==> config.mk <==
export PLATFORM = asap7
export DESIGN_NAME = seg7_scan_decoder_flat
export DESIGN_NICKNAME = d
export VERILOG_FILES = /design/src/rtl/seg7_scan_decoder_if.sv /design/src/rtl/seg7_scan_decoder.sv /design/src/flat_wrapper.sv
export SDC_FILE = /design/constraint.sdc
export NUM_CORES = 1
export LEC_CHECK = 0
export BUFFER_PORTS_ARGS = -buffer_cell BUFx2_ASAP7_75t_R
export CAP_MARGIN = 15
export CORE_MARGIN = 1
export CORE_UTILIZATION = 50
export CORNER = BC
export DETAILED_ROUTE_END_ITERATION = 10
export GPL_TIMING_DRIVEN = 0
export PLACE_DENSITY = 0.72
export SLEW_MARGIN = 10
export SYNTH_ARGS = -nofsm -noshare
export SYNTH_HDL_FRONTEND = slang
export SYNTH_SLANG_ARGS = --single-unit
export TNS_END_PERCENT = 100
==> constraint.sdc <==
# times in ps, capacitances in fF
create_clock -name clk -period 395 [get_ports clk]
set_clock_uncertainty 20 [all_clocks]
set_input_delay 79 -clock clk [delete_from_list [all_inputs] [get_ports clk]]
set_output_delay 79 -clock clk [all_outputs]
set_load 2 [all_outputs]
==> src/rtl/seg7_scan_decoder_if.sv <==
// Multiplexed seven-segment bus as seen on the board pins, all lines active-low.
// The bus has no handshake: the driver holds a digit slot for a while and the receiver waits for it to settle.
interface seg7_scan_decoder_if #(
  parameter int NUM_DIGITS = 8
);
  logic [6:0]            cc;
  logic [NUM_DIGITS-1:0] an;
  logic                  odp;

  modport master (output cc, an, odp);
  modport slave  (input  cc, an, odp);
endinterface

==> src/rtl/seg7_scan_decoder.sv <==
// Receive-side monitor for a scanned seven-segment bus: waits for each digit slot to settle,
// decodes its segments back to a nibble and publishes one display word per complete scan.
module seg7_scan_decoder #(
  parameter int NUM_DIGITS    = 8,
  parameter int STABLE_CYCLES = 4,
  parameter int TIMEOUT       = 65536
) (
  input  logic                    clk,
  input  logic                    rst,
  seg7_scan_decoder_if.slave      bus,
  output logic [4*NUM_DIGITS-1:0] value,
  output logic [NUM_DIGITS-1:0]   dp_mask,
  output logic [NUM_DIGITS-1:0]   blank_mask,
  output logic                    frame_valid,
  output logic                    err_pattern,
  output logic                    err_anode,
  output logic [7:0]              err_count,
  output logic                    stale
);

  localparam int W  = 4 * NUM_DIGITS;
  localparam int CW = $clog2(STABLE_CYCLES);
  localparam int TW = $clog2(TIMEOUT);
  localparam int IW = (NUM_DIGITS > 1) ? $clog2(NUM_DIGITS) : 1;
  localparam logic [CW-1:0] CNT_LAST = CW'(STABLE_CYCLES - 1);
  localparam logic [TW-1:0] T_LAST   = TW'(TIMEOUT - 1);

  logic [NUM_DIGITS-1:0] samp_an;
  logic [6:0]            samp_cc;
  logic                  samp_odp;
  logic [CW-1:0]         stab_cnt;
  logic                  captured;

  logic [W-1:0]          shadow_val;
  logic [NUM_DIGITS-1:0] shadow_dp;
  logic [NUM_DIGITS-1:0] shadow_blank;
  logic [NUM_DIGITS-1:0] seen;
  logic [TW-1:0]         tcnt;

  // Bit 4 flags a legal glyph, bits 3:0 carry the nibble.
  function automatic logic [4:0] decode(input logic [6:0] c);
    logic [4:0] r;
    case (c)
      7'h40:   r = 5'h10;
      7'h79:   r = 5'h11;
      7'h24:   r = 5'h12;
      7'h30:   r = 5'h13;
      7'h19:   r = 5'h14;
      7'h12:   r = 5'h15;
      7'h02:   r = 5'h16;
      7'h78:   r = 5'h17;
      7'h00:   r = 5'h18;
      7'h10:   r = 5'h19;
      7'h08:   r = 5'h1A;
      7'h03:   r = 5'h1B;
      7'h46:   r = 5'h1C;
      7'h21:   r = 5'h1D;
      7'h06:   r = 5'h1E;
      7'h0E:   r = 5'h1F;
      default: r = 5'h00;
    endcase
    return r;
  endfunction

  logic                  changed;
  logic                  stable_pt;
  logic [NUM_DIGITS-1:0] an_low;
  logic                  any_low;
  logic                  one_low;
  logic                  do_capture;
  logic                  do_err_anode;
  logic                  is_blank;
  logic [4:0]            dec;
  logic                  pattern_ok;
  logic [3:0]            cap_nib;
  logic [IW-1:0]         cap_idx;
  logic                  publish;

  // The stability counter compares the incoming bus with the registered sample,
  // so it restarts on the same edge that registers a new value.
  assign changed    = ({bus.an, bus.cc, bus.odp} != {samp_an, samp_cc, samp_odp});
  assign stable_pt  = (stab_cnt == CNT_LAST) && !captured;

  assign an_low       = ~samp_an;
  assign any_low      = |an_low;
  assign one_low      = any_low && ((an_low & (an_low - 1'b1)) == '0);
  assign do_capture   = stable_pt && one_low;
  assign do_err_anode = stable_pt && any_low && !one_low;

  assign is_blank   = (samp_cc == 7'h7F);
  assign dec        = decode(samp_cc);
  assign pattern_ok = dec[4] || is_blank;
  assign cap_nib    = dec[4] ? dec[3:0] : 4'h0;
  assign publish    = &seen;

  always_comb begin
    cap_idx = '0;
    for (int i = 0; i < NUM_DIGITS; i++) begin
      if (an_low[i]) cap_idx = IW'(i);
    end
  end

  always_ff @(posedge clk or negedge rst) begin
    if (!rst) begin
      samp_an  <= '0;
      samp_cc  <= '0;
      samp_odp <= 1'b0;
      stab_cnt <= '0;
      captured <= 1'b0;
    end else begin
      samp_an  <= bus.an;
      samp_cc  <= bus.cc;
      samp_odp <= bus.odp;
      if (changed) begin
        stab_cnt <= '0;
        captured <= 1'b0;
      end else begin
        if (stab_cnt != CNT_LAST) stab_cnt <= stab_cnt + 1'b1;
        if (stable_pt) captured <= 1'b1;
      end
    end
  end

  // Publish and capture never overlap: a capture needs at least one settling cycle after
  // the previous one, which is exactly the cycle publish occupies.
  always_ff @(posedge clk or negedge rst) begin
    if (!rst) begin
      shadow_val   <= '0;
      shadow_dp    <= '0;
      shadow_blank <= '0;
      seen         <= '0;
      tcnt         <= '0;
      value        <= '0;
      dp_mask      <= '0;
      blank_mask   <= '0;
      frame_valid  <= 1'b0;
      err_pattern  <= 1'b0;
      stale        <= 1'b0;
    end else begin
      frame_valid <= 1'b0;
      err_pattern <= 1'b0;
      stale       <= 1'b0;
      if (publish) begin
        value        <= shadow_val;
        dp_mask      <= shadow_dp;
        blank_mask   <= shadow_blank;
        frame_valid  <= 1'b1;
        seen         <= '0;
        shadow_blank <= '0;
        tcnt         <= '0;
      end else if (do_capture) begin
        shadow_val[{cap_idx, 2'b00} +: 4] <= cap_nib;
        shadow_dp[cap_idx]    <= ~samp_odp;
        shadow_blank[cap_idx] <= is_blank;
        seen[cap_idx]         <= 1'b1;
        tcnt                  <= '0;
        err_pattern           <= !pattern_ok;
      end else if (seen == '0) begin
        tcnt <= '0;
      end else if (tcnt == T_LAST) begin
        seen  <= '0;
        stale <= 1'b1;
        tcnt  <= '0;
      end else begin
        tcnt <= tcnt + 1'b1;
      end
    end
  end

  always_ff @(posedge clk or negedge rst) begin
    if (!rst) begin
      err_anode <= 1'b0;
      err_count <= '0;
    end else begin
      err_anode <= do_err_anode;
      if (((do_capture && !pattern_ok) || do_err_anode) && (err_count != 8'hFF))
        err_count <= err_count + 8'd1;
    end
  end

endmodule

==> src/flat_wrapper.sv <==
// flat-port wrapper written by rule: the top's interface ports become plain ports
module seg7_scan_decoder_flat 
#(
  parameter int NUM_DIGITS    = 8,
  parameter int STABLE_CYCLES = 4,
  parameter int TIMEOUT       = 65536
)
  (clk, rst, value, dp_mask, blank_mask, frame_valid, err_pattern, err_anode, err_count, stale, bus_cc, bus_an, bus_odp);
  seg7_scan_decoder_if #(.NUM_DIGITS(NUM_DIGITS)) bus_i ();
  input  logic clk;
  input  logic rst;
  output logic [4*NUM_DIGITS-1:0] value;
  output logic [NUM_DIGITS-1:0] dp_mask;
  output logic [NUM_DIGITS-1:0] blank_mask;
  output logic frame_valid;
  output logic err_pattern;
  output logic err_anode;
  output logic [7:0] err_count;
  output logic stale;
  input wire logic [$bits(bus_i.cc)-1:0] bus_cc;
  input wire logic [$bits(bus_i.an)-1:0] bus_an;
  input wire logic [$bits(bus_i.odp)-1:0] bus_odp;
  assign bus_i.cc = bus_cc;
  assign bus_i.an = bus_an;
  assign bus_i.odp = bus_odp;
  seg7_scan_decoder #(.NUM_DIGITS(NUM_DIGITS), .STABLE_CYCLES(STABLE_CYCLES), .TIMEOUT(TIMEOUT)) u_core (.clk(clk), .rst(rst), .bus(bus_i), .value(value), .dp_mask(dp_mask), .blank_mask(blank_mask), .frame_valid(frame_valid), .err_pattern(err_pattern), .err_anode(err_anode), .err_count(err_count), .stale(stale));
endmodule
==> results of run 1 <==
[cells by family after synthesis]
logic type               synth area share
other                            0.000418
buffers and inverters              0.0584
XOR/XNOR                           0.0337
AO/OA/AOI/OAI                       0.141
AND/OR/NAND/NOR                     0.218
adder cells (fa/ha/maj)           0.00125
flip-flops                          0.547
[cells in the final DEF (no fill, tap or decap), types with 2 or more instances in the layout]
cell type and n:
DFFASRHQNx1_ASAP7_75t_R 151, TIEHIx1_ASAP7_75t_R 151, BUFx2_ASAP7_75t_R 124, NAND2x1_ASAP7_75t_R 101
OA21x2_ASAP7_75t_R 96, INVx1_ASAP7_75t_R 88, AND3x1_ASAP7_75t_R 38, OR3x1_ASAP7_75t_R 30
XNOR2x2_ASAP7_75t_R 18, OR4x1_ASAP7_75t_R 17, BUFx10_ASAP7_75t_R 16, OR2x2_ASAP7_75t_R 14
NOR2x1_ASAP7_75t_R 14, AO21x1_ASAP7_75t_R 13, AOI21x1_ASAP7_75t_R 12, OA211x2_ASAP7_75t_R 10
AND2x2_ASAP7_75t_R 10, AND4x1_ASAP7_75t_R 7, OR5x1_ASAP7_75t_R 6, OAI21x1_ASAP7_75t_R 5
INVx5_ASAP7_75t_R 5, XOR2x2_ASAP7_75t_R 4, OR2x4_ASAP7_75t_R 3, AND5x1_ASAP7_75t_R 3
CKINVDCx5p33_ASAP7_75t_R 3, OR3x4_ASAP7_75t_R 2, BUFx4_ASAP7_75t_R 2, INVx3_ASAP7_75t_R 2
INVx4_ASAP7_75t_R 2, BUFx16f_ASAP7_75t_R 2
[worst max-delay path, stage by stage (launching register included)]
cell and delay (ps):
DFFASRHQNx1_ASAP7_75t_R 42, BUFx2_ASAP7_75t_R 26, OR5x1_ASAP7_75t_R 31, OA211x2_ASAP7_75t_R 30
NAND2x1_ASAP7_75t_R 16, NAND3x1_ASAP7_75t_R 18, BUFx2_ASAP7_75t_R 28, OR4x1_ASAP7_75t_R 29
BUFx2_ASAP7_75t_R 25, NAND2x1_ASAP7_75t_R 13, OA21x2_ASAP7_75t_R 17
[final cells by class]
cell class                 instances  area, um^2  area share
tap                              106        3.09      0.0242
clock inverter                    13        2.14      0.0168
clock buffer                      19        3.67      0.0288
tie                              151        6.60      0.0518
multi-input combinational        412        41.2       0.323
timing repair buffer              95        7.45      0.0584
inverter                          88        3.85      0.0302
buffer                            31        2.26      0.0177
sequential                       151        57.2       0.449
[through the flow]
step,setup WS [ps],total power [mW]
CTS,79.3,0.950
finish,79.4,0.944
floorplan,101,0.387
detailed placement,83.5,0.411
global route,67.9,0.972
global placement,84.5,0.408
[flip-flops by register name, indices dropped and copies added, names as in the netlist]
signal / count
u_core.blank_mask: 8
u_core.captured: 1
u_core.dp_mask: 8
u_core.err_anode: 1
u_core.err_count: 8
u_core.err_pattern: 1
u_core.frame_valid: 1
u_core.samp_an: 8
u_core.samp_cc: 7
u_core.samp_odp: 1
u_core.seen: 8
u_core.shadow_blank: 8
u_core.shadow_dp: 8
u_core.shadow_val: 32
u_core.stab_cnt: 2
u_core.stale: 1
u_core.tcnt: 16
u_core.value: 32
[routing by layer]
metal | part of all wire | vias to the layer above | GRT usage | wire, um
M1 | - | 2623 | - | -
M2 | 0.41 | 3871 | 0.216 | 750
M3 | 0.47 | 333 | 0.161 | 866
M4 | 0.093 | 52 | 0.0255 | 171
M5 | 0.027 | 0 | 0.0238 | 49
M6 | 0 | 0 | 0 | 0
M7 | 0 | - | 0 | 0
[power by group through the flow]
stage          combinational (mW)  sequential [mW]  clock [mW]
3_5_place_dp               0.0716            0.339           0
2_1_floorplan              0.0486            0.339           0
6_report                   0.0756            0.331       0.537
3_3_place_gp               0.0683            0.339           0
5_1_grt                    0.0800            0.331       0.561
4_1_cts                    0.0751            0.331       0.544
[repair_timing]
item / 4_1_cts / 5_1_grt
hold endpoints to repair: 16 / 0
hold buffers: 16 / 0
gates resized for setup: 0 / 0
[worst max-delay path by stage]
stage / endpoint
final: u_core.shadow_val[27]
after detailed placement: u_core.shadow_val[25]
after global routing: u_core.shadow_val[24]
after floorplan: u_core.seen[0]
after CTS: u_core.shadow_val[25]
after global placement: u_core.shadow_val[27]
==> flow_metrics.tcl, run 1 <==
set metrics [dict create \
    seq_power_share 0.351 \
    crit_type "reg2reg" \
    worstSetupStartpoint "u_core.samp_an[5]" \
    post_synth_num_cell_types 32 \
    dr.first_iter.drc_count 182 \
    timing.rr.end "u_core.shadow_val[27]" \
    number_of_warning_messages_in_the_yosys_log 1 \
    power_switching_share 0.322 \
    antenna-diode-count 0 \
    mappedNetlistArea_um2 105 \
    fin_hold_ws_ps 7.22 \
    postSynthAreaPerCell_um2 0.153 \
    worstSkewPairLatency_ps 62 \
    drt_wl_total_mm 1.84 \
    postSynth.asyncResetShare 1.00 \
    grt_pass1_vias 6184 \
    timing.rr.start "u_core.samp_an[5]" \
    reg2reg_slack_ps 79 \
    period_minus_slack_ps 316 \
    critPathRequiredTime_ps 422 \
    detailroute.via_count 6879 \
    place_inst 1018 \
    grt_util_all_layers 0.0860 \
    io-pin-count 78 \
    layout.cell_area.non_filler_um2 128 \
    share_of_synthesized_area_occupied_by_flip_flops_and_latches 0.547 \
    finish.utilization 0.618 \
    netlist_instances 683 \
    synthFlopType "DFFASRHQNx1_ASAP7_75t_R" \
    critPathCaptureType "flip-flop" \
    timing.setup.tns_ps 0 \
    nNetsFinal 965 \
    synth.area.top_cells "DFFASRHQNx1_ASAP7_75t_R, OA21x2_ASAP7_75t_R, NAND2x1_ASAP7_75t_R" \
    arrival_ps 343 \
    die_height_um 16.5 \
    clkPwrFrac 0.569 \
    final.fill_count 1079 \
    numPortBuffers 77 \
    h-tree-depth 4 \
    final-hold-violation-count 0 \
    max_slew_margin 0.636 \
    worst-path-max-fanout 10 \
    rsz0062_at_grt "false" \
    first_pass_iters 3 \
    worst_margin_slew_ps 116 \
    tritoncts "built" \
    drc_violations_left 0 \
    dieWidth_um 16.5 \
    crit_start_category "flip-flop" \
    post-dp-hpwl_mm 1.34 \
    cts_buffers 17 \
    grt_max_degree 67 \
    layout_stage_area_growth_over_the_synthesis_result_pct 21.9 \
    post_route_cells_drive_above_1_share 0.333 \
    route.detailed.vias_per_inst 6.45 \
    ys_top_cells_by_count "DFFASRHQNx1_ASAP7_75t_R, NAND2x1_ASAP7_75t_R, OA21x2_ASAP7_75t_R, INVx1_ASAP7_75t_R, AND3x1_ASAP7_75t_R" \
    wire_per_inst_um 1.72 \
    grt_pass1_wl_mm 2.99 \
    antenna_violating_nets_post_route 0 \
    drv_slew 0 \
    fin_crit_sh 0.799 \
    synth_top_cell_by_area "DFFASRHQNx1_ASAP7_75t_R" \
    timing.fmax_mhz 3170 \
    final-instance-count-excl-fill 1066 \
    cts.repair_timing.setup_buffer_count 0 \
    max-vdd-ir-drop_mv 3.97 \
    total_switching_power_uw 304 \
    place.gp.congestion 0.559 \
    grt-ovfl-total 0 \
    max-clock-path-buffers 2 \
    die_area_um2 271 \
    p_int_uw 639 \
    synth-seq-cells 151 \
    maxCapViolCount 0 \
    clkSinkCount 151 \
    root_buffer_selected_by_cts "BUFx4_ASAP7_75t_R" \
    share_comb_of_total_power 0.080 \
    holdCritPathClass "in2async" \
    power_density_nw_per_um2 7400 \
    outcome "completed" \
    coreArea_um2 206 \
    worst_setup_hold_path_clk_slew_ps 13 \
    setup_viol 0 \
    initial_cell_density_of_the_core 0.507 \
    synth_most_common_cell "DFFASRHQNx1_ASAP7_75t_R" \
    placed_instance_area_um2 121 \
    netlist.area_leader.share 0.547 \
    p_leak_nw 66.8 \
    reg2reg_depth 10 \
    placement_rows 53 \
]
Note: power is estimated with default switching activity, not from simulation.
==> inputs of run 2 (changes only) <==
PLACE_DENSITY = 0.75   (was 0.72)
clock period = 260 ps   (was 395 ps; I/O delays follow)
==> run 2 against run 1 <==
  * The flow now finishes with violations (negative setup slack)
  * Clock power rose by 52%
  * Power is 54% higher
  * Flip-flop and latch count unchanged
  * Die area unchanged
  * Via count is 8.2% higher
  * Clock-buffer cell count grew 4
  * Non-clock buffer count is 87 higher
  * Sequential power rose by 52%
  * Register-to-register slack worse by 98 ps
  * Utilization increased by 4.3 points
  * Global-route usage rose by 0.84 points
  * Setup slack got worse by 98 ps
  * Critical path type unchanged
  * Largest power group unchanged
  * Highest routed layer unchanged
==> flow_metrics.tcl, run 2 (same netlist as run 1, synthesis figures left out) <==
set metrics [dict create \
    max_slew_margin 0.606 \
    final.fill_count 1086 \
    rsz0062_at_grt "true" \
    crit_start_category "flip-flop" \
    worst-path-max-fanout 9 \
    timing.fmax_mhz 3590 \
    worst_path_dominant_cell_family "simple AND/OR/NAND/NOR gates" \
    max-vdd-ir-drop_mv 4.90 \
    grt_util_all_layers 0.0944 \
    placed_instance_area_um2 121 \
    fin_crit_sh 1.07 \
    grt-ovfl-total 0 \
    tritoncts "built" \
    layout.cell_area.non_filler_um2 136 \
    max_stage_delay_ps 44 \
    period_minus_slack_ps 279 \
    h-tree-depth 4 \
    drv_slew 0 \
    first_pass_iters 4 \
    drc_violations_left 0 \
    antenna_violating_nets_post_route 0 \
    io-pin-count 78 \
    drt_wl_total_mm 2.01 \
    die_height_um 16.5 \
    place.gp.congestion 0.543 \
    crit_slowest_cell "DFFASRHQNx1_ASAP7_75t_R" \
    grt_max_degree 72 \
    max-clock-path-buffers 2 \
    worstSkewPairLatency_ps 64 \
    m4_length_um 190 \
    grt_pass1_wl_mm 3.26 \
    power_density_nw_per_um2 10700 \
    detailroute.via_count 7446 \
    finalPower_mw 1.46 \
    cts_buffers 17 \
    failed_checks "negative setup slack" \
    setup_viol 71 \
    groute.layer.m2.usage 0.224 \
    critPathCaptureType "flip-flop" \
    busiest_layer "M2" \
    timing.rr.end "u_core.shadow_val[20]" \
    worst_setup_hold_path_clk_slew_ps 13 \
    grt_util_m4 0.0265 \
    wire_per_inst_um 1.74 \
    layout_stage_area_growth_over_the_synthesis_result_pct 30.4 \
    final-hold-violation-count 0 \
    crit_chain "BUFx3 > OR5x1 > OA211x2 > NAND2x2 > NAND3x2 > BUFx6f > OR4x1 > BUFx6f > NAND2x1 > OA21x2" \
    worst_margin_slew_ps 126 \
    reg.largest.list "u_core.shadow_val x32, u_core.value x32, u_core.tcnt x16" \
    reg2reg_slack_ps -19 \
    route.detailed.vias_per_inst 6.45 \
    cp_num_buf_inv 3 \
    post_route_cells_drive_above_1_share 0.403 \
    m2_length_um 763 \
    initial_cell_density_of_the_core 0.507 \
    p_leak_nw 78.5 \
    post-dp-hpwl_mm 1.34 \
    nNetsFinal 1053 \
    most_used_cell_cp "BUFx6f_ASAP7_75t_R" \
    reg2reg_depth 10 \
    maxCapViolCount 0 \
    placement_rows 53 \
    holdCritPathClass "in2async" \
    layout.cells.most_common_list "DFFASRHQNx1_ASAP7_75t_R, TIEHIx1_ASAP7_75t_R, BUFx2_ASAP7_75t_R, NAND2x1_ASAP7_75t_R, OA21x2_ASAP7_75t_R" \
    timing.rr.start "u_core.samp_an[4]" \
    critPathRequiredTime_ps 287 \
    dieWidth_um 16.5 \
    clkSinkCount 151 \
    root_buffer_selected_by_cts "BUFx4_ASAP7_75t_R" \
    groute.layer.m3.usage 0.189 \
    numPortBuffers 77 \
    grt_pass1_vias 6786 \
    arrival_ps 305 \
    antenna-diode-count 0 \
    timing.setup.tns_ps -787 \
    setup_slack_of_the_critical_path_after_layout_ps -18.5 \
    outcome "finished with violations" \
    coreArea_um2 206 \
    finish.utilization 0.661 \
    m3_length_mm 1.00 \
    dr.first_iter.drc_count 263 \
    die_area_um2 271 \
    crit_type "reg2reg" \
]
## run 2: cell count changes in the layout (fill, tap and decap cells not counted), sizes merged
cell	delta
INV	-1
CKINVDC	-3
BUF	+91
NAND2	+1
## run 2: per-layer routing
metal	vias up	share of wire
M1	2799	-
M2	4187	0.38
M3	398	0.50
M4	62	0.095
M5	0	0.024
M6	0	0
M7	-	0
## run 2: worst max path at each step
stage	to	start	slack, ps	depth (start not counted)
6_report	u_core.shadow_val[20]	u_core.samp_an[4]	-19	10
5_1_grt	u_core.shadow_val[25]	u_core.samp_an[0]	-22	10
4_1_cts	u_core.shadow_val[23]	u_core.samp_an[0]	-17	10
3_5_place_dp	u_core.seen[7]	u_core.tcnt[0]	-42	7
3_3_place_gp	u_core.seen[7]	u_core.tcnt[0]	-40	7
2_1_floorplan	u_core.seen[0]	u_core.tcnt[1]	-26	7
## run 2: timing repair
action | CTS | global route
hold endpoints to repair | 56 | 0
pin swaps | 26 | 11
resized for setup | 38 | 11
hold buffers | 52 | 0
setup endpoints to repair | 128 | 125
cloned | 2 | 2
setup buffers | 39 | 9
## run 2: through the flow
stage	hold slack (ps)	worst slack, ps	instances
6_report	5.32	-18.5	1154
4_1_cts	2.88	-16.6	1143
5_1_grt	3.46	-22.4	1154
3_3_place_gp	21.1	-39.6	1016
3_5_place_dp	22.0	-41.8	1018
2_1_floorplan	15.1	-25.9	833
## run 2: where the power goes
| group | switching, mW | total, mW | internal [mW] |
|---|---|---|---|
| registers | 0.00406 | 0.502 | 0.498 |
| logic | 0.0806 | 0.140 | 0.0596 |
| clock network | 0.355 | 0.814 | 0.459 |
| total | 0.440 | 1.46 | 1.02 |
## run 2: layout make-up
class                           count  area, um^2  area share
Multi-Input combinational cell    413        42.2       0.309
Inverter                           88        3.85      0.0282
Tap cell                          106        3.09      0.0227
Timing Repair Buffer              182        14.9       0.109
Tie cell                          151        6.60      0.0484
Clock buffer                       23        4.17      0.0306
Buffer                             31        3.35      0.0246
Clock inverter                      9        1.01     0.00738
Sequential cell                   151        57.2       0.420
## run 2: worst reg2reg max path, stage by stage (launching register included)
cell and delay, ps:
DFFASRHQNx1_ASAP7_75t_R 44, BUFx3_ASAP7_75t_R 19, OR5x1_ASAP7_75t_R 32, OA211x2_ASAP7_75t_R 32, NAND2x2_ASAP7_75t_R 14, NAND3x2_ASAP7_75t_R 13, BUFx6f_ASAP7_75t_R 17, OR4x1_ASAP7_75t_R 26
BUFx6f_ASAP7_75t_R 18, NAND2x1_ASAP7_75t_R 12, OA21x2_ASAP7_75t_R 17
